[src/rtl/channel_llr_pingpong_buffer.sv]
// -----------------------------------------------------------------------------
// channel_llr_pingpong_buffer
//   Channel LLR buffer for the semi-parallel SC decoder. A frame of 2**N_LOG
//   LLRs arrives as beats of 2**M_LOG LLRs. Each LLR is stored at the
//   bit-reversed position of its natural index. Two banks are used as a
//   ping-pong pair, so the next frame can load while the decoder reads the
//   current one. Reads return 2**(P+1) consecutive positions per word, with
//   one registered cycle of latency.
//
// Ports
//   clk, rst       clock (rising edge), asynchronous active-high reset
//   in_valid/in_ready/in_llr/in_last
//                  input beat stream; lane k of in_llr at [k*Q +: Q]
//   frame_err      1-cycle pulse when in_last disagrees with the beat count
//   frame_ready    read bank holds a complete, unclaimed frame
//   dec_start      decoder claims the ready bank
//   dec_busy       read bank is claimed
//   dec_done       decoder releases the claimed bank
//   rd_en/rd_addr  read request and word address
//   dout/dout_valid
//                  read word (LLR j at [j*Q +: Q]) one cycle after rd_en
// -----------------------------------------------------------------------------

// One stored LLR. Storage is write-only addressed by a decoded enable, so a
// cell is just a loadable register with no reset.
module channel_llr_cell #(
  parameter int Q = 6
) (
  input  logic         clk,
  input  logic         i_we,
  input  logic [Q-1:0] i_d,
  output logic [Q-1:0] o_q
);
  logic [Q-1:0] r_q;

  always_ff @(posedge clk)
    if (i_we) r_q <= i_d;

  assign o_q = r_q;
endmodule

// One lane of the read port: selects position addr*R + J from the bank
// currently being read and registers it. Holds its value when not enabled.
module channel_llr_rd_lane #(
  parameter int N_LOG = 3,
  parameter int P     = 1,
  parameter int Q     = 6,
  parameter int AW    = 1,
  parameter int J     = 0
) (
  input  logic                       clk,
  input  logic                       rst,
  input  logic                       i_en,
  input  logic [2**N_LOG-1:0][Q-1:0] i_word,
  input  logic [AW-1:0]              i_addr,
  output logic [Q-1:0]               o_q
);
  localparam int R = 2**(P+1);

  logic [N_LOG-1:0] w_idx;
  logic [Q-1:0]     r_q;

  // When N_LOG == P+1 the address is a tied-off dummy bit, so idx == J.
  assign w_idx = N_LOG'(int'(i_addr) * R + J);

  always_ff @(posedge clk or posedge rst)
    if (rst)       r_q <= '0;
    else if (i_en) r_q <= i_word[w_idx];

  assign o_q = r_q;
endmodule

module channel_llr_pingpong_buffer #(
  parameter  int N_LOG = 3,
  parameter  int P     = 1,
  parameter  int Q     = 6,
  parameter  int M_LOG = 1,
  localparam int AW    = (N_LOG - P - 1 > 0) ? (N_LOG - P - 1) : 1
) (
  input  logic                     clk,
  input  logic                     rst,
  input  logic                     in_valid,
  output logic                     in_ready,
  input  logic [(2**M_LOG)*Q-1:0]  in_llr,
  input  logic                     in_last,
  output logic                     frame_err,
  output logic                     frame_ready,
  input  logic                     dec_start,
  output logic                     dec_busy,
  input  logic                     dec_done,
  input  logic                     rd_en,
  input  logic [AW-1:0]            rd_addr,
  output logic [(2**(P+1))*Q-1:0]  dout,
  output logic                     dout_valid
);
  localparam int N     = 2**N_LOG;
  localparam int M     = 2**M_LOG;
  localparam int R     = 2**(P+1);
  localparam int BEATS = 2**(N_LOG - M_LOG);
  localparam int CW    = (N_LOG > M_LOG) ? (N_LOG - M_LOG) : 1;

  typedef enum logic [1:0] {EMPTY, FILLING, FULL, BUSY} bank_st_e;

  function automatic int f_brev(int x);
    int r;
    r = 0;
    for (int b = 0; b < N_LOG; b++)
      if (((x >> b) & 1) != 0) r = r | (1 << (N_LOG - 1 - b));
    return r;
  endfunction

  bank_st_e                  r_st [0:1];
  logic                      r_wr_bank;
  logic                      r_rd_bank;
  logic [CW-1:0]             r_cnt;
  logic                      r_ferr;
  logic                      r_dv;

  bank_st_e                  w_wst;
  bank_st_e                  w_rst;
  logic                      w_acc;
  logic                      w_last;
  logic                      w_ready;
  logic                      w_busy;
  logic                      w_rd_fire;
  logic [1:0][N-1:0][Q-1:0]  w_mem;
  logic [N-1:0][Q-1:0]       w_rd_word;

  assign w_wst     = r_st[r_wr_bank];
  assign w_rst     = r_st[r_rd_bank];
  assign in_ready  = (w_wst == EMPTY) || (w_wst == FILLING);
  assign w_acc     = in_valid && in_ready;
  // With a single beat per frame r_cnt never leaves 0, so every beat is last.
  assign w_last    = (r_cnt == CW'(BEATS - 1));
  assign w_ready   = (w_rst == FULL);
  assign w_busy    = (w_rst == BUSY);
  assign w_rd_fire = rd_en && w_busy;

  assign frame_ready = w_ready;
  assign dec_busy    = w_busy;
  assign frame_err   = r_ferr;
  assign dout_valid  = r_dv;

  // Bank state machine. A write touches only an EMPTY/FILLING bank, a claim
  // only a FULL bank and a release only a BUSY bank, so the three updates
  // below can never target the same bank in one cycle and are all honoured.
  always_ff @(posedge clk or posedge rst) begin
    if (rst) begin
      r_st[0]   <= EMPTY;
      r_st[1]   <= EMPTY;
      r_wr_bank <= 1'b0;
      r_rd_bank <= 1'b0;
      r_cnt     <= '0;
      r_ferr    <= 1'b0;
      r_dv      <= 1'b0;
    end else begin
      r_ferr <= w_acc && (in_last != w_last);
      r_dv   <= w_rd_fire;
      if (w_acc) begin
        r_st[r_wr_bank] <= w_last ? FULL : FILLING;
        if (w_last) begin
          r_wr_bank <= ~r_wr_bank;
          r_cnt     <= '0;
        end else begin
          r_cnt     <= r_cnt + 1'b1;
        end
      end
      if (dec_start && w_ready)
        r_st[r_rd_bank] <= BUSY;
      if (dec_done && w_busy) begin
        r_st[r_rd_bank] <= EMPTY;
        r_rd_bank       <= ~r_rd_bank;
      end
    end
  end

  // Storage. Each position knows at compile time which beat and lane carry
  // its LLR (the natural index is the bit-reverse of the position), so the
  // write side needs no address arithmetic, only a beat-count compare.
  for (genvar bk = 0; bk < 2; bk++) begin : g_bank
    for (genvar p = 0; p < N; p++) begin : g_pos
      localparam int NAT  = f_brev(p);
      localparam int BEAT = NAT / M;
      localparam int LANE = NAT % M;
      logic w_we;
      assign w_we = w_acc && (r_wr_bank == 1'(bk)) && (r_cnt == CW'(BEAT));
      channel_llr_cell #(.Q(Q)) u_cell (
        .clk  (clk),
        .i_we (w_we),
        .i_d  (in_llr[LANE*Q +: Q]),
        .o_q  (w_mem[bk][p])
      );
    end
  end

  // Read port. A read in the same cycle as dec_done still sees the
  // pre-release rd_bank, since the pointer only moves at the edge.
  assign w_rd_word = w_mem[r_rd_bank];

  for (genvar j = 0; j < R; j++) begin : g_rd
    channel_llr_rd_lane #(
      .N_LOG (N_LOG),
      .P     (P),
      .Q     (Q),
      .AW    (AW),
      .J     (j)
    ) u_lane (
      .clk    (clk),
      .rst    (rst),
      .i_en   (w_rd_fire),
      .i_word (w_rd_word),
      .i_addr (rd_addr),
      .o_q    (dout[j*Q +: Q])
    );
  end
endmodule
[config.mk]
export PLATFORM = ihp-sg13g2
export DESIGN_NAME = channel_llr_pingpong_buffer
export DESIGN_NICKNAME = d
export VERILOG_FILES = /design/src/rtl/channel_llr_pingpong_buffer.sv
export SDC_FILE = /design/constraint.sdc
export NUM_CORES = 1
export LEC_CHECK = 0
export BUFFER_PORTS_ARGS = -buffer_cell sg13g2_buf_2
export CORE_MARGIN = 20
export CORE_UTILIZATION = 25
export DETAILED_ROUTE_END_ITERATION = 6
export SYNTH_ARGS = -nofsm -noshare
export SYNTH_HDL_FRONTEND = slang
export SYNTH_SLANG_ARGS = --single-unit
[constraint.sdc]
create_clock -name clk -period 2 [get_ports clk]
set_clock_uncertainty 0.15 [all_clocks]
set_input_delay 0.2 -clock clk [delete_from_list [all_inputs] [get_ports clk]]
set_output_delay 0.2 -clock clk [all_outputs]
set_load 0.03 [all_outputs]
[ihp-sg13g2_excerpts/config.mk]
# Some lines of ihp-sg13g2/config.mk
# The design's config.mk overrides what is set with ?=.
export DONT_USE_CELLS += \
sg13g2_lgcp_1 \
sg13g2_sighold \
sg13g2_slgcp_1 \
sg13g2_dfrbp_2
export IO_PLACER_V ?= Metal2
export IO_PLACER_H ?= Metal3
export MIN_ROUTING_LAYER    ?= Metal2
export MAX_ROUTING_LAYER    ?= Metal5
[ihp-sg13g2_excerpts/tech.lef]
# Some lines of ihp-sg13g2/lef/sg13g2_tech.lef
LAYER Metal1
  TYPE ROUTING ;
  DIRECTION HORIZONTAL ;
  PITCH 0.42 ;
  WIDTH 0.16 ;
END Metal1
LAYER Metal2
  TYPE ROUTING ;
  DIRECTION VERTICAL ;
  PITCH 0.48 ;
  WIDTH 0.20 ;
END Metal2
LAYER Metal3
  TYPE ROUTING ;
  DIRECTION HORIZONTAL ;
  PITCH 0.42 ;
  WIDTH 0.20 ;
END Metal3
LAYER Metal4
  TYPE ROUTING ;
  DIRECTION VERTICAL ;
  PITCH 0.48 ;
  WIDTH 0.20 ;
END Metal4
LAYER Metal5
  TYPE ROUTING ;
  DIRECTION HORIZONTAL ;
  PITCH 0.42 ;
  WIDTH 0.20 ;
END Metal5
# Some lines of ihp-sg13g2/lef/sg13g2_stdcell.lef
SITE CoreSite
  CLASS CORE ;
  SIZE 0.48 BY 3.78 ;
END CoreSite
[ihp-sg13g2_excerpts/setRC.tcl]
# Some lines of ihp-sg13g2/setRC.tcl
# Resistance in kohm and capacitance in pF, per um of wire. Final timing uses extracted values instead.
set_layer_rc -layer Metal2 -resistance 2.53519E-03 -capacitance 1.69121E-04
set_layer_rc -layer Metal3 -resistance 1.54329E-03 -capacitance 1.82832E-04
set_layer_rc -layer Metal4 -resistance 6.31424E-04 -capacitance 1.66454E-04
set_layer_rc -layer Metal5 -resistance 6.84051E-04 -capacitance 8.57431E-05
set_wire_rc -signal -resistance 2.07259E-03 -capacitance 1.73072E-04
set_wire_rc -clock -resistance 2.48603E-03 -capacitance 1.44812E-04
[ihp-sg13g2_excerpts/cells.lib]
/* Excerpt of the cell library that the flow read, with its values unchanged. Cells: for some kinds
   of gate, the type with the most instances after synthesis of run 1. Some cells of the worst setup
   path after layout of run 1 are included. Some of that path's arcs have their delay table, with
   only the index points near the path's slews and loads. Of an arc's conditions, only those that
   set its delay on the path are kept. The other tables are samples, cut to their first index
   points. Other cells, attributes and tables are omitted. */
/* ihp-sg13g2/lib/sg13g2_stdcell_typ_1p20V_25C.lib */
library (sg13g2_stdcell_typ_1p20V_25C) {
  delay_model : table_lookup;
  capacitive_load_unit (1,pf);
  leakage_power_unit : "1pW";
  time_unit : "1ns";
  voltage_unit : "1V";
  nom_temperature : 25;
  nom_voltage : 1.2;
  operating_conditions (sg13g2_stdcell_typ_1p20V_25C) {
    process : 1;
    temperature : 25;
    voltage : 1.2;
  }
  lu_table_template (TIMING_DELAY_7x7ds1) {
    variable_1 : input_net_transition;
    variable_2 : total_output_net_capacitance;
  }
  power_lut_template (passive_POWER_7x1ds1) {
    variable_1 : input_transition_time;
  }
  cell (sg13g2_a221oi_1) {
    area : 14.5152;
    cell_leakage_power : 157.856;
    pin (Y) {
      direction : "output";
      function : "!((A1*A2)+(B1*B2)+C1)";
      max_capacitance : 0.3;
      timing () {
        related_pin : "B1";
        timing_sense : negative_unate;
        timing_type : combinational;
        when : "(A1 * !A2 * B2 * !C1)";
        cell_fall (TIMING_DELAY_7x7ds1) {
          index_1 ("0.0966, 0.174, 0.3294");
          index_2 ("0.001, 0.0234, 0.039");
          values ( \
            "0.0772352, 0.182867, 0.247744", \
            "0.0973099, 0.22022, 0.288454", \
            "0.125271, 0.279726, 0.35872" \
          );
        }
      }
    }
    pin (A1) {
      direction : "input";
      capacitance : 0.00296655;
    }
    pin (A2) {
      direction : "input";
      capacitance : 0.00300247;
    }
    pin (B1) {
      direction : "input";
      capacitance : 0.00292453;
    }
    pin (B2) {
      direction : "input";
      capacitance : 0.00302059;
    }
    pin (C1) {
      direction : "input";
      capacitance : 0.0028559;
    }
  }
  cell (sg13g2_buf_1) {
    area : 7.2576;
    pin (X) {
      direction : "output";
      function : "A";
      max_capacitance : 0.3;
      timing () {
        related_pin : "A";
        timing_sense : positive_unate;
        timing_type : combinational;
        cell_rise (TIMING_DELAY_7x7ds1) {
          index_1 ("0.0186, 0.0966, 0.174");
          index_2 ("0.0234, 0.039, 0.0648");
          values ( \
            "0.115315, 0.158891, 0.230819", \
            "0.149228, 0.192875, 0.26469", \
            "0.170779, 0.214343, 0.286279" \
          );
        }
      }
    }
    pin (A) {
      direction : "input";
      capacitance : 0.00226339;
    }
  }
  cell (sg13g2_buf_8) {
    area : 23.5872;
    pin (X) {
      direction : "output";
      function : "A";
      max_capacitance : 2.4;
      timing () {
        related_pin : "A";
        timing_sense : positive_unate;
        timing_type : combinational;
        cell_rise (TIMING_DELAY_7x7ds1) {
          index_1 ("0.174, 0.3294, 0.6408, 1.263");
          index_2 ("0.001, 0.1872");
          values ( \
            "0.118276, 0.194256", \
            "0.153844, 0.234287", \
            "0.202884, 0.292883", \
            "0.269509, 0.377137" \
          );
        }
      }
    }
    pin (A) {
      direction : "input";
      capacitance : 0.00856578;
    }
  }
  cell (sg13g2_dfrbpq_1) {
    area : 48.9888;
    cell_leakage_power : 510.516;
    pin (Q) {
      direction : "output";
      function : "IQ";
      max_capacitance : 0.3;
      timing () {
        related_pin : "CLK";
        timing_sense : non_unate;
        timing_type : rising_edge;
        cell_rise (TIMING_DELAY_7x7ds1) {
          index_1 ("0.0186, 0.0966");
          index_2 ("0.001, 0.0234");
          values ( \
            "0.156312, 0.221556", \
            "0.193883, 0.259702" \
          );
        }
      }
    }
    pin (CLK) {
      direction : "input";
      capacitance : 0.00276968;
      internal_power () {
        rise_power (passive_POWER_7x1ds1) {
          index_1 ("0.0186, 0.0966");
          values ( \
            "0.0110468, 0.0106605" \
          );
        }
      }
    }
    pin (D) {
      direction : "input";
      capacitance : 0.00141962;
    }
    pin (RESET_B) {
      direction : "input";
      capacitance : 0.00508666;
    }
    ff (IQ,IQN) {
      clear : "RESET_B'";
      clocked_on : "CLK";
      next_state : "D";
    }
  }
  cell (sg13g2_inv_1) {
    area : 5.4432;
    cell_leakage_power : 63.0032;
    pin (Y) {
      direction : "output";
      function : "!(A)";
      max_capacitance : 0.3;
    }
    pin (A) {
      direction : "input";
      capacitance : 0.00286745;
    }
  }
  cell (sg13g2_mux2_1) {
    area : 18.144;
    cell_leakage_power : 246.339;
    pin (X) {
      direction : "output";
      function : "(!S*A0)+(S*A1)";
      max_capacitance : 0.3;
    }
    pin (A0) {
      direction : "input";
      capacitance : 0.00278055;
    }
    pin (A1) {
      direction : "input";
      capacitance : 0.00288461;
    }
    pin (S) {
      direction : "input";
      capacitance : 0.00505031;
    }
  }
  cell (sg13g2_nand2_1) {
    area : 7.2576;
    cell_leakage_power : 81.2456;
    pin (Y) {
      direction : "output";
      function : "!(A*B)";
      max_capacitance : 0.3;
    }
    pin (A) {
      direction : "input";
      capacitance : 0.00288593;
    }
    pin (B) {
      direction : "input";
      capacitance : 0.00297812;
    }
  }
  cell (sg13g2_nand3b_1) {
    area : 12.7008;
    pin (Y) {
      direction : "output";
      function : "!(!A_N*B*C)";
      max_capacitance : 0.3;
      timing () {
        related_pin : "A_N";
        timing_sense : positive_unate;
        timing_type : combinational;
        cell_fall (TIMING_DELAY_7x7ds1) {
          index_1 ("0.0186, 0.0966");
          index_2 ("0.001, 0.0234");
          values ( \
            "0.0761481, 0.214057", \
            "0.107709, 0.245637" \
          );
        }
      }
    }
    pin (A_N) {
      direction : "input";
      capacitance : 0.00222256;
    }
    pin (B) {
      direction : "input";
      capacitance : 0.00297309;
    }
    pin (C) {
      direction : "input";
      capacitance : 0.00298984;
    }
  }
  cell (sg13g2_nor2b_1) {
    area : 9.072;
    pin (Y) {
      direction : "output";
      function : "!(A+!B_N)";
      max_capacitance : 0.3;
      timing () {
        related_pin : "B_N";
        timing_sense : positive_unate;
        timing_type : combinational;
        cell_rise (TIMING_DELAY_7x7ds1) {
          index_1 ("0.0186, 0.0966, 0.174");
          index_2 ("0.0234, 0.039, 0.0648");
          values ( \
            "0.203199, 0.292994, 0.441362", \
            "0.236985, 0.327056, 0.475574", \
            "0.258726, 0.348764, 0.49739" \
          );
        }
      }
    }
    pin (A) {
      direction : "input";
      capacitance : 0.00292348;
    }
    pin (B_N) {
      direction : "input";
      capacitance : 0.00226593;
    }
  }
}
Word-level counts from Yosys, hierarchy flattened
Index checks and enable logic that the tools add are counted.
{"block": "op_classes", "n_addsub": 4, "magnitude_cmp": 9, "n_eq_ne": 7, "n_reduce_logical": 21, "mux": 26, "bitwise_logic": 7}
{"operator": "two-way mux 48 bit", "n": 2}
{"operator": "binary-select mux 6 bit (select 3 bit)", "n": 3}
{"operator": "two-way mux 6 bit", "n": 5}
{"operator": "two-way mux 2 bit", "n": 10}
{"operator": "logical AND 1 bit", "n": 17}
{"operator": "< comparator 3 x 4 -> 1 bit, second input constant", "n": 4}
{"operator": "two-way mux 4 bit", "n": 3}
{"operator": "== test 2 bit, second input constant", "n": 4}
{"operator": "adder 3 x 2 -> 3 bit, second input constant", "n": 2}
{"operator": "bitwise AND 4 bit", "n": 1}
{"operator": "bitwise mux 4 bit", "n": 1}
{"operator": "demux 2 bit (select 1 bit)", "n": 2}
{"operator": "== test 2 x 1 -> 1 bit, second input constant", "n": 2}
{"operator": "greater-or-equal comparator 2 bit, second input constant", "n": 2}
{"operator": "zero test 2 bit", "n": 2}
{"operator": "< comparator 2 x 1 -> 1 bit, second input constant", "n": 2}
{"operator": "inverter 1 -> 2 bit", "n": 2}
{"operator": "inverter 4 bit", "n": 1}
{"operator": "bitwise OR 4 bit", "n": 1}
{"operator": "adder 3 x 1 -> 3 bit, second input constant", "n": 1}
{"operator": "adder 2 x 1 -> 2 bit, second input constant", "n": 1}
{"operator": "< comparator 1 x 2 -> 1 bit, second input constant", "n": 1}
{"operator": "inverter 1 bit", "n": 2}
{"operator": "AND reduction 2 bit", "n": 1}
{"operator": "2 further kinds", "n": 2}
{"block": "word_totals", "regBits": 130, "input_bits": 20, "out_inout_bits": 29}

Depth between registers and ports, before layout
Gate-level depths: netlist of run 1.
{"block": "logic_depth", "word_depth": 12, "mapped_depth": 6, "depth_no_buf": 3}

Modules after synthesis
From an unflattened synthesis of run 1, not the netlist that was laid out.
{"block": "hier_totals", "hier_cells": 429, "area_unflattened_um2": 11143.9}
{"module": "channel_llr_cell", "instances": 16, "area_per_inst_um2": 433.6, "cells_each": 14}
{"module": "channel_llr_rd_lane", "instances": 4, "area_per_inst_um2": 547.9, "cells_each": 21}
{"module": "channel_llr_pingpong_buffer", "instances": 1, "area_per_inst_um2": 2013.8, "cells_each": 121}

Worst setup path before layout of run 1
OpenSTA, ideal clock, no wires.
{"block": "synth_timing", "path_kind": "reg2reg", "from": "register r_cnt[0]", "to": "register g_bank[0].g_pos[0].u_cell.r_q[0]", "required_ps": 1728, "slack_ps": 868, "arrival_time_ps": 860, "path_stages_with_launch": 6, "setup_time_ps": 122, "path_cell_list": "dfrbpq_1 buf_16 nand2b_2 nor4_2 buf_8 mux2_1"}
{"block": "synth_between", "elab_chain_len": 2}
{"element": "start: declaration", "line": "115", "rtl": "logic [CW-1:0] r_cnt;"}
{"element": "start signal: assignment", "line": "165", "rtl": "r_cnt <= r_cnt + 1'b1;"}
{"element": "zero test 2 bit", "line": "186", "rtl": "assign w_we = w_acc && (r_wr_bank == 1'(bk)) && (r_cnt == CW'(BEAT));"}
{"element": "logical AND 1 bit", "line": "186"}
{"element": "end signal: assignment", "line": "37", "rtl": "if (i_we) r_q <= i_d;"}
{"element": "end: declaration", "line": "34", "rtl": "logic [Q-1:0] r_q;"}
No other way between the ends.
A chain may end at the register's enable or synchronous reset.

Final worst setup path of run 1
{"block": "layout_timing", "from": "register r_st[3] in the netlist's numbering", "to": "register r_st[2] in the netlist's numbering"}
{"block": "layout_between", "elab_chain_len": 11, "word_cells_on_any_way": 19}
{"element": "start: declaration", "line": "112", "rtl": "bank_st_e r_st [0:1];"}
{"element": "start signal: indexed assignment", "line": "160", "rtl": "r_st[r_wr_bank] <= w_last ? FULL : FILLING;"}
{"element": "two-way mux 2 bit (implied by the code) (3 in series)", "line": "129", "rtl": "assign w_wst = r_st[r_wr_bank];"}
{"element": "== test 2 x 1 -> 1 bit / zero test 2 bit (equally long branches)", "line": "131", "rtl": "assign in_ready = (w_wst == EMPTY) || (w_wst == FILLING);"}
{"element": "logical OR 1 bit", "line": "131"}
{"element": "logical AND 1 bit", "line": "132", "rtl": "assign w_acc = in_valid && in_ready;"}
{"element": "two-way mux 4 bit", "line": "159", "rtl": "if (w_acc) begin"}
{"element": "bitwise OR 4 bit (no line)"}
{"element": "two-way mux 4 bit", "line": "168", "rtl": "if (dec_start && w_ready)"}
{"element": "bitwise AND 4 bit (no line)"}
{"element": "two-way mux 4 bit (*)", "line": "170", "rtl": "if (dec_done && w_busy) begin"}
Every way passes the cells marked *; elsewhere a longest branch is shown, timed or not. The select of a mux whose other input is x is not followed.

Use of the excerpt's cells after synthesis of run 1
{"cell_type": "dfrbpq_1", "n": 130, "total_area_um2": 6368.5}
{"cell_type": "mux2_1", "n": 119, "total_area_um2": 2159.1}
{"cell_type": "nand2_1", "n": 32, "total_area_um2": 232.2}
{"cell_type": "inv_1", "n": 30, "total_area_um2": 163.3}
{"cell_type": "a221oi_1", "n": 26, "total_area_um2": 377.4}
{"cell_type": "buf_1", "n": 17, "total_area_um2": 123.4}
{"cell_type": "buf_8", "n": 10, "total_area_um2": 235.9}
{"cell_type": "nand3b_1", "n": 3, "total_area_um2": 38.1}
{"cell_type": "nor2b_1", "n": 1, "total_area_um2": 9.1}
{"cell_type": "types not in the excerpt (23)", "n": 168, "total_area_um2": 1995.8}
{"cell_type": "all cells", "n": 536, "total_area_um2": 11702.8}

Cell delays on the worst setup path of the routed design of run 1
With extracted wires. A load is pins plus wire; the timer also models wire resistance, so a delay can differ from the table's value at that load.
{"block": "layout_path_start", "path_kind": "reg2reg", "launch_clock_arrival_ns": 0.3753}
{"cell_type": "dfrbpq_1", "arc": "CLK to Q", "edges": "rise to rise", "input_wire_delay_ns": 0.0000, "in_slew_ns": 0.0239, "load_cap_pF": 0.0229, "cell_delay_ns": 0.2224, "out_arrival_ns": 0.5978}
{"cell_type": "nor2b_1", "arc": "B_N to Y", "edges": "rise to rise", "input_wire_delay_ns": 0.0002, "in_slew_ns": 0.0994, "load_cap_pF": 0.0413, "cell_delay_ns": 0.3406, "out_arrival_ns": 0.9386}
{"cell_type": "buf_8", "arc": "A to X", "edges": "rise to rise", "input_wire_delay_ns": 0.0005, "in_slew_ns": 0.3491, "load_cap_pF": 0.0452, "cell_delay_ns": 0.1756, "out_arrival_ns": 1.1147}
{"cell_type": "buf_1", "arc": "A to X", "edges": "rise to rise", "input_wire_delay_ns": 0.0010, "in_slew_ns": 0.0482, "load_cap_pF": 0.0270, "cell_delay_ns": 0.1380, "out_arrival_ns": 1.2537}
{"cell_type": "a221oi_1", "arc": "B1 to Y", "edges": "rise to fall", "input_wire_delay_ns": 0.0003, "in_slew_ns": 0.1159, "load_cap_pF": 0.0038, "cell_delay_ns": 0.0958, "out_arrival_ns": 1.3497}
{"cell_type": "nand3b_1", "arc": "A_N to Y", "edges": "fall to fall", "input_wire_delay_ns": 0.0000, "in_slew_ns": 0.0870, "load_cap_pF": 0.0018, "cell_delay_ns": 0.1089, "out_arrival_ns": 1.4587}
{"cell_type": "dlygate4sd3_1", "arc": "A to X", "edges": "fall to fall", "input_wire_delay_ns": 0.0000, "in_slew_ns": 0.0467, "load_cap_pF": 0.0028, "cell_delay_ns": 0.3808, "out_arrival_ns": 1.8395}
{"block": "layout_capture", "arrival_time_ns": 1.8396, "required_ns": 2.1081, "slack_ns": 0.2685}

==> results of run 1 <==
[cell families after synthesis]
logic type,Yosys count
simple gates,138
flops,130
mux,121
buf+inv,87
compound gates,56
xor+xnor,3
other cells,1
[per-stage QoR]
step	instance area, sq um	hold slack, ns	std cells	worst slack, ns
6_report	14250	0.09165	747	0.2685
5_1_grt	14250	0.06179	747	0.1909
4_1_cts	14250	0.06720	747	0.2736
3_5_place_dp	12440	0.1596	678	0.5136
3_3_place_gp	12440	0.1577	678	0.5093
2_1_floorplan	12390	0.1486	631	0.8525
[cells in the mapped netlist (all sizes together)]
master,number
a21o,1
a21oi,24
a221oi,26
a22oi,1
and2,7
and3,25
buf,57
dfrbpq,130
inv,30
mux2,121
nand2,33
nand2b,28
nand3,5
nand3b,3
nand4,2
nor2,5
nor2b,1
nor3,3
nor4,2
o21ai,4
or3,24
tiehi,1
xnor2,1
xor2,2
[worst max-delay path by stage]
stage / from / to / slack (ns)
final: r_st[3]$_DFF_PP0_ / r_st[2]$_DFF_PP0_ / 0.27
after global placement: in_valid / g_bank[0].g_pos[1].u_cell.o_q[1]$_DFFE_PP_ / 0.51
after CTS: r_st[3]$_DFF_PP0_ / r_st[2]$_DFF_PP0_ / 0.27
after global routing: r_st[3]$_DFF_PP0_ / r_st[2]$_DFF_PP0_ / 0.19
after detailed placement: in_valid / g_bank[0].g_pos[5].u_cell.o_q[1]$_DFFE_PP_ / 0.51
after floorplan: rst / dout_valid$_DFF_PP0_ / 0.85
[sequential cells by signal (all words and copies together), names as in the netlist]
register / count
r_cnt: 2
r_wr_bank: 1
g_bank.g_pos.u_cell.o_q: 96
r_st: 4
g_rd.u_lane.o_q: 24
frame_err: 1
r_rd_bank: 1
dout_valid: 1
[layer usage]
| metal | global-route usage [%] | up-vias | share of wire [%] |
|---|---|---|---|
| Metal1 | - | 2295 | - |
| Metal3 | 7.723 | 42 | 48 |
| Metal5 | 0 | - | 0 |
| Metal2 | 10.47 | 1928 | 51 |
| Metal4 | 0 | 0 | 0.98 |
[cell type report]
class | count | share of cell area, %
Sequential cell | 130 | 44.68
Multi-Input combinational cell | 318 | 30.46
Clock buffer | 49 | 10.55
Timing Repair Buffer | 122 | 8.186
Tie cell | 96 | 4.889
Inverter | 30 | 1.146
Clock inverter | 2 | 0.07638
[timing repair]
| action | 4_1_cts | 5_1_grt |
|---|---|---|
| endpoints found under the hold margin | 101 | 0 |
| setup endpoints to repair | 0 | 0 |
| hold buffers | 18 | 0 |
[worst reg2reg max path, delay by kind of cell (launching register included)]
kind            cells  stage delay (ns)
buf+inv             3             0.70
simple gates        2             0.45
flops               1             0.22
compound gates      1             0.10
[report_power, final]
group          total (W)  internal (W)  switching [W]
clock            0.00334       0.00237       0.000964
sequential       0.00572       0.00526       0.000459
combinational    0.00242       0.00126        0.00117
==> impl_metrics.tcl, run 1 <==
set metrics [dict create \
    slew_violations 0 \
    drtPass1Iterations 4 \
    port_buffers 48 \
    insertion_delay_ns 0.38 \
    syn_avg_cell_area_sq_um 21.83 \
    drv_fanout 1 \
    cellPowerDensity_nw_per_um2 805.1 \
    grt_antenna_before_repair 0 \
    cp_num_buf_inv 3 \
    netlist.area_leader.share_pct 54.42 \
    crit_fanout 7 \
    core_sq_um 45720 \
    grt.total_usage_pct 4.481 \
    final_common_cell "dfrbpq_1" \
    violations "fanout limit" \
    hold_path.class "in -> async" \
    drtIter0Drc 156 \
    r2r_setup_slack_ns 0.27 \
    synth-seq-cells 130 \
    dr_total_vias 4265 \
    synth_compound_area_share_pct 5.597 \
    cts-root-buf "buf_8" \
    wl_metal3_um 10420 \
    crit_required_ns 2.11 \
    num_tap_cells 0 \
    antenna_cells 0 \
    worstReg2RegEnd "r_st[2]$_DFF_PP0_" \
    synth_comb_area_leader "multiplexers" \
    fillers 2948 \
    wl_um 21800 \
    syn_area_sq_um 11700 \
    synth_area_leaders "dfrbpq_1 (54%), mux2_1 (18%), a221oi_1 (3.2%)" \
    drive_gt1_share_pct 15.80 \
    period_needed_ns 1.732 \
    dp_hpwl_um 16060 \
    wire_per_inst_um 29.18 \
    slowest_stage "dlygate4sd3_1" \
    maxSlewHeadroom_pct 81.57 \
    cts_tree "built" \
    tightestPinTransition_ns 0.4622 \
    yosysUniqueCellTypes 32 \
    multiInputGateArea_sq_um 4342 \
    ys_warn_count 1 \
    peakVddDrop_uv 8586 \
    clock.fmax_ghz 0.5775 \
    final_cell_mix "dfrbpq_1 (130), mux2_1 (119), tiehi (96), buf_2 (56), buf_1 (47)" \
    syn2layout_area_growth_pct 21.78 \
    ioPinCount 49 \
    seqCellArea_sq_um 6369 \
    drc 0 \
    die_w_um 256.4 \
    grt_pass1_wl_um 32940 \
    clkTransAtPathRegs_ns 0.02 \
    synthMuxAreaShare_pct 18.79 \
    finalNetCount 767 \
    worstSetupPathType "reg -> reg" \
    cts_buffers 49 \
    fin_util_pct 31.17 \
    synth_cells 536 \
    start_util_pct 25.60 \
    startpoint_type "flop" \
    finalCritPeriodShare_pct 86.58 \
    synth-xor-area-share_pct 0.3721 \
    wl_metal2_um 11160 \
    row_count 56 \
    rsz0062_at_grt "false" \
    die-area_sq_um 65720 \
    avgViaCountPerCell 5.710 \
    yosysSeqAreaShare_pct 54.42 \
    worst-path-stages 6 \
    rr_worst_depth 6 \
    final_hold_viol_count 0 \
    htreeDepth 5 \
    synth_top_area_cell "dfrbpq_1" \
    fp.dieH_um 256.4 \
    setup_viol_count_final 0 \
    slowest_delay_ns 0.38 \
    rr_startpoint "r_st[3]$_DFF_PP0_" \
    cts_resized 0 \
    place.gp.congestion 0.4790 \
    maxCapViolCount 0 \
    crit_path_end_kind "flop" \
    path_delay_family "buffers and inverters" \
    p_total_w 0.01147 \
    p_leak_nw 2059 \
    cp_cell_sequence "nor2b_1, buf_8, buf_1, a221oi_1, nand3b_1, dlygate4sd3_1" \
    grt_remaining_overflow 0 \
    ant_nets 0 \
    fin_tns_setup_ns 0 \
    grt_pass1_vias 4677 \
    cts_buffer_depth 3 \
    postCtsSetupRepairBufs 0 \
    outcome "complete, but fails checks" \
    cts.sinks 130 \
    synth-simple-area-share_pct 12.34 \
    wl_metal4_um 214 \
    grt_max_degree 17 \
    critPathArrivalTime_ns 1.84 \
]
(Power assumes the default switching activity.)
==> inputs of run 2 (changes only) <==
--- a/config.mk
+++ b/config.mk
@@ -9,6 +9,7 @@
 export CORE_MARGIN = 20
 export CORE_UTILIZATION = 25
 export DETAILED_ROUTE_END_ITERATION = 6
+export RECOVER_POWER = 100
 export SYNTH_ARGS = -nofsm -noshare
 export SYNTH_HDL_FRONTEND = slang
 export SYNTH_SLANG_ARGS = --single-unit
==> impl_metrics.tcl, run 2 (synthesis gave the netlist of run 1 again) <==
set metrics [dict create \
    outcome "complete, but fails checks" \
    violations "fanout limit" \
    wl_metal2_um 11210 \
    drive_gt1_share_pct 9.772 \
    wl_metal4_um 171 \
    critPathArrivalTime_ns 1.83 \
    clock.fmax_ghz 0.5793 \
    finalNetCount 767 \
    rr_startpoint "r_st[3]$_DFF_PP0_" \
    slew_violations 0 \
    num_tap_cells 0 \
    largest_reg_flops 96 \
    insertion_delay_ns 0.37 \
    finalCritPeriodShare_pct 86.32 \
    grt_antenna_before_repair 0 \
    period_needed_ns 1.726 \
    drv_fanout 1 \
    cts_tree "built" \
    cts_buffers 49 \
    cts_buffer_depth 3 \
    hold_path.class "in -> async" \
    postPlaceCellArea_sq_um 12440 \
    postCtsSetupRepairBufs 0 \
    worstSetupPathType "reg -> reg" \
    maxCapViolCount 0 \
    drtPass1Iterations 4 \
    dp_cells 678 \
    rr_worst_depth 6 \
    port_buffers 48 \
    wl_um 21770 \
    maxSlewHeadroom_pct 75.28 \
    place.gp.congestion 0.4790 \
    start_util_pct 25.60 \
    syn2layout_area_growth_pct 20.79 \
    rsz0062_at_grt "false" \
    grt_pass1_vias 4677 \
    drc 0 \
    p_total_w 0.01138 \
    cts_resized 0 \
    fin_tns_setup_ns 0 \
    final_cell_mix "dfrbpq_1 (130), mux2_1 (119), tiehi (96), buf_1 (84), buf_8 (34)" \
    grt_pass1_wl_um 32940 \
    crit_required_ns 2.10 \
    cellPowerDensity_nw_per_um2 805.2 \
    final_common_cell "dfrbpq_1" \
    crit_path_end_kind "flop" \
    clkTransAtPathRegs_ns 0.02 \
    grt.total_usage_pct 4.481 \
    antenna_cells 0 \
    core_sq_um 45720 \
    htreeDepth 5 \
    cts-root-buf "buf_8" \
    p_leak_nw 2061 \
    fp.dieH_um 256.4 \
    ioPinCount 49 \
    cts.sinks 130 \
    tightestPinTransition_ns 0.6197 \
    dr_total_vias 4245 \
    ant_nets 0 \
    worstReg2RegEnd "r_st[2]$_DFF_PP0_" \
    grt_remaining_overflow 0 \
    wl_metal3_um 10390 \
    r2r_setup_slack_ns 0.27 \
    fin_area_sq_um 14140 \
    row_count 56 \
    setup_viol_count_final 0 \
    wire_per_inst_um 29.15 \
    die-area_sq_um 65720 \
    startpoint_type "flop" \
    grt_max_degree 17 \
    dp_hpwl_um 16060 \
    die_w_um 256.4 \
    avgViaCountPerCell 5.683 \
    fillers 2964 \
    final_hold_viol_count 0 \
    fin_cells 747 \
    top_layer_used "Metal4" \
    drtIter0Drc 169 \
    peakVddDrop_uv 7730 \
    crit_fanout 7 \
]
==> run 2: cell count changes in the layout (fill, tap and decap cells not counted), moves of 2 or more <==
cell,previous run,this run
buf_1,47,84
buf_2,56,19
nor3_1,0,3
nor3_2,3,0
nor2_1,3,5
nor2_2,2,0
==> run 2: through the flow <==
stage	hold WS [ns]	util, %	worst slack [ns]
2_1_floorplan	0.1486	-	0.8525
3_3_place_gp	0.1577	27.21	0.5093
3_5_place_dp	0.1596	27.21	0.5136
4_1_cts	0.06720	31.17	0.2736
5_1_grt	0.07183	30.92	0.1196
6_report	0.09289	30.92	0.2736
==> run 2: power by group <==
part           switching [W]  total, W  internal [W]
clock network       0.000957   0.00333       0.00237
registers           0.000449   0.00571       0.00526
logic                0.00115   0.00235       0.00119
total                0.00256    0.0114       0.00882
==> run 2: metal layers <==
| metal | track usage [%] | up-vias |
|---|---|---|
| Metal1 | - | 2297 |
| Metal2 | 10.47 | 1921 |
| Metal3 | 7.723 | 27 |
| Metal4 | 0 | 0 |
| Metal5 | 0 | - |
==> run 2: cell type report <==
| cell class | instances | area [sq um] | area share [%] |
|---|---|---|---|
| Clock inverter | 2 | 10.89 | 0.07701 |
| Tie cell | 96 | 696.7 | 4.929 |
| Clock buffer | 49 | 1504 | 10.64 |
| Sequential cell | 130 | 6369 | 45.05 |
| Timing Repair Buffer | 122 | 1100 | 7.778 |
| Inverter | 30 | 163.3 | 1.155 |
| Multi-Input combinational cell | 318 | 4293 | 30.37 |
==> run 2: worst max path at each step <==
stage / startpoint / endpoint / slack [ns] / depth (start not counted)
finish: r_st[3]$_DFF_PP0_ / r_st[2]$_DFF_PP0_ / 0.27 / 6
floorplan: rst / dout_valid$_DFF_PP0_ / 0.85 / 1
global placement: in_valid / g_bank[0].g_pos[1].u_cell.o_q[1]$_DFFE_PP_ / 0.51 / 5
CTS: r_st[3]$_DFF_PP0_ / r_st[2]$_DFF_PP0_ / 0.27 / 6
global route: r_wr_bank$_DFFE_PP0P_ / g_bank[1].g_pos[4].u_cell.o_q[0]$_DFFE_PP_ / 0.12 / 4
detailed placement: in_valid / g_bank[0].g_pos[5].u_cell.o_q[1]$_DFFE_PP_ / 0.51 / 5
==> run 2: timing repair <==
item                                   in CTS  in global routing
endpoints found under the hold margin     101                  0
setup endpoints to repair                   0                  0
hold buffers                               18                  0
==> run 2: critical path: stages (launching register included) <==
cell and delay, ns:
dfrbpq_1 0.22, nor2b_1 0.34, buf_8 0.17, buf_1 0.14, a221oi_1 0.10, nand3b_1 0.11, dlygate4sd3_1 0.38
==> inputs of run 3 (changes only) <==
--- a/config.mk
+++ b/config.mk
@@ -5,10 +5,11 @@
 export SDC_FILE = /design/constraint.sdc
 export NUM_CORES = 1
 export LEC_CHECK = 0
-export BUFFER_PORTS_ARGS = -buffer_cell sg13g2_buf_2
 export CORE_MARGIN = 20
 export CORE_UTILIZATION = 25
 export DETAILED_ROUTE_END_ITERATION = 6
+export DONT_BUFFER_PORTS = 1
+export MAX_ROUTING_LAYER = Metal4
 export RECOVER_POWER = 100
 export SYNTH_ARGS = -nofsm -noshare
 export SYNTH_HDL_FRONTEND = slang
==> impl_metrics.tcl, run 3 (synthesis gave the netlist of run 1 again) <==
set metrics [dict create \
    cellPowerDensity_nw_per_um2 821.0 \
    grt_remaining_overflow 0 \
    ant_nets 0 \
    grt_antenna_before_repair 0 \
    cts_buffers 49 \
    crit_path_end_kind "flop" \
    grt_pass1_vias 4504 \
    final_common_cell "dfrbpq_1" \
    dp_cells 624 \
    die-area_sq_um 65720 \
    dp_hpwl_um 15380 \
    holdWs_ns -0.04799 \
    start_util_pct 25.60 \
    crit_fanout 7 \
    peakVddDrop_uv 6068 \
    violations "hold timing, fanout limit" \
    slowest_stage "nor4_1" \
    fin_tns_setup_ns 0 \
    htreeDepth 5 \
    cts_resized 0 \
    drive_gt1_share_pct 7.770 \
    maxSlewHeadroom_pct 70.31 \
    cts.sinks 130 \
    tightestPinTransition_ns 0.7446 \
    port_buffers 0 \
    postCtsSetupRepairBufs 0 \
    cts_buffer_depth 3 \
    rsz0062_at_grt "false" \
    syn2layout_area_growth_pct 17.24 \
    wl_um 22180 \
    maxCapViolCount 0 \
    p_leak_nw 2091 \
    num_tap_cells 0 \
    path_delay_family "buffers and inverters" \
    cts-root-buf "buf_8" \
    crit_required_ns 2.09 \
    wire_per_inst_um 31.91 \
    largest_reg_flops 96 \
    place.gp.congestion 0.5899 \
    grt_max_degree 66 \
    grt.total_usage_pct 6.262 \
    period_needed_ns 1.765 \
    row_count 56 \
    core_sq_um 45720 \
    worstSetupPathType "in -> reg" \
    antenna_cells 0 \
    avgViaCountPerCell 5.954 \
    slew_violations 0 \
    finalNetCount 715 \
    fp.dieH_um 256.4 \
    finalCritPeriodShare_pct 88.23 \
    hold_path.class "in -> reg" \
    cp_num_buf_inv 2 \
    final_hold_viol_count 18 \
    dr_total_vias 4138 \
    grt_pass1_wl_um 32950 \
    fillers 2952 \
    die_w_um 256.4 \
    ioPinCount 49 \
    cp_cell_sequence "dlygate4sd3_1, nand2_2, nor4_1, buf_2, mux2_1" \
    clock.fmax_ghz 0.5667 \
    setup_viol_count_final 0 \
    drc 0 \
    critPathArrivalTime_ns 1.85 \
    hold_buffers 19 \
    drtPass1Iterations 5 \
    cts_tree "built" \
    final_cell_mix "dfrbpq_1 (130), mux2_1 (119), tiehi (96), buf_1 (49), buf_8 (33)" \
    fin_cells 695 \
    outcome "complete, but fails checks" \
    slowest_delay_ns 0.59 \
    drv_fanout 1 \
    clkTransAtPathRegs_ns 0.02 \
    startpoint_type "input port" \
    insertion_delay_ns 0.36 \
    drtIter0Drc 191 \
]
-- run 3: changes by cell type in the layout (fill, tap and decap cells not counted) --
cell | previous run | this run
nor4_2 | 1 | 0
buf_1 | 84 | 49
nand2_1 | 33 | 32
nand2_2 | 0 | 1
dlygate4sd3_1 | 18 | 20
nor4_1 | 1 | 2
buf_8 | 34 | 33
buf_2 | 19 | 1
-- run 3: power by group --
group	internal [W]	switching, W	total (W)
Combinational	0.00109	0.000848	0.00194
Sequential	0.00526	0.000727	0.00599
Clock	0.00237	0.000965	0.00334
-- run 3: area by class of cell --
cell class | instances | area, sq um | share of cell area, %
Clock buffer | 49 | 1504 | 10.96
Inverter | 30 | 163.3 | 1.190
Timing Repair Buffer | 70 | 691.3 | 5.038
Multi-Input combinational cell | 318 | 4286 | 31.24
Sequential cell | 130 | 6369 | 46.42
Clock inverter | 2 | 10.89 | 0.07934
Tie cell | 96 | 696.7 | 5.078
-- run 3: path summary, 6_finish.rpt --
check                                                            from                                          to  slack, ns  depth (start not counted)
max reg2reg                                         r_st[1]$_DFF_PP0_  g_bank[1].g_pos[0].u_cell.o_q[0]$_DFFE_PP_       0.26                          5
min reg2reg                g_bank[1].g_pos[4].u_cell.o_q[3]$_DFFE_PP_  g_bank[1].g_pos[4].u_cell.o_q[3]$_DFFE_PP_       0.16                          1
min in group asynchronous                                         rst                           r_st[2]$_DFF_PP0_       0.35                          2
min                                                           rd_addr           g_rd[0].u_lane.o_q[0]$_DFFE_PP0P_      -0.05                          3
max in group asynchronous                                         rst           g_rd[1].u_lane.o_q[3]$_DFFE_PP0P_       0.77                          4
max                                                          in_valid  g_bank[0].g_pos[6].u_cell.o_q[3]$_DFFE_PP_       0.24                          5
-- run 3: through the flow --
stage	worst slack (ns)	hold slack, ns	total power, W	util [%]	instance area, sq um
after floorplan	0.8525	0.1486	0.007616	-	12390
after global placement	0.4745	0.1580	0.007878	26.13	11950
after detailed placement	0.4723	0.1596	0.007927	26.13	11950
after CTS	0.3210	0.0003468	0.01135	30.12	13770
after global routing	0.1255	0.01472	0.01175	30.01	13720
final	0.2354	-0.04799	0.01126	30.01	13720
-- run 3: worst min-delay path: stages --
cell     delay [ns]
nand2_1        0.04
a21oi_1        0.07
or3_1          0.08
-- run 3: per-layer routing --
metal	wire length, um	GRT usage, %	vias up
Metal1	-	-	2203
Metal2	11070	10.51	1878
Metal3	10630	7.832	57
Metal4	480	0.006647	0
Metal5	0	-	-
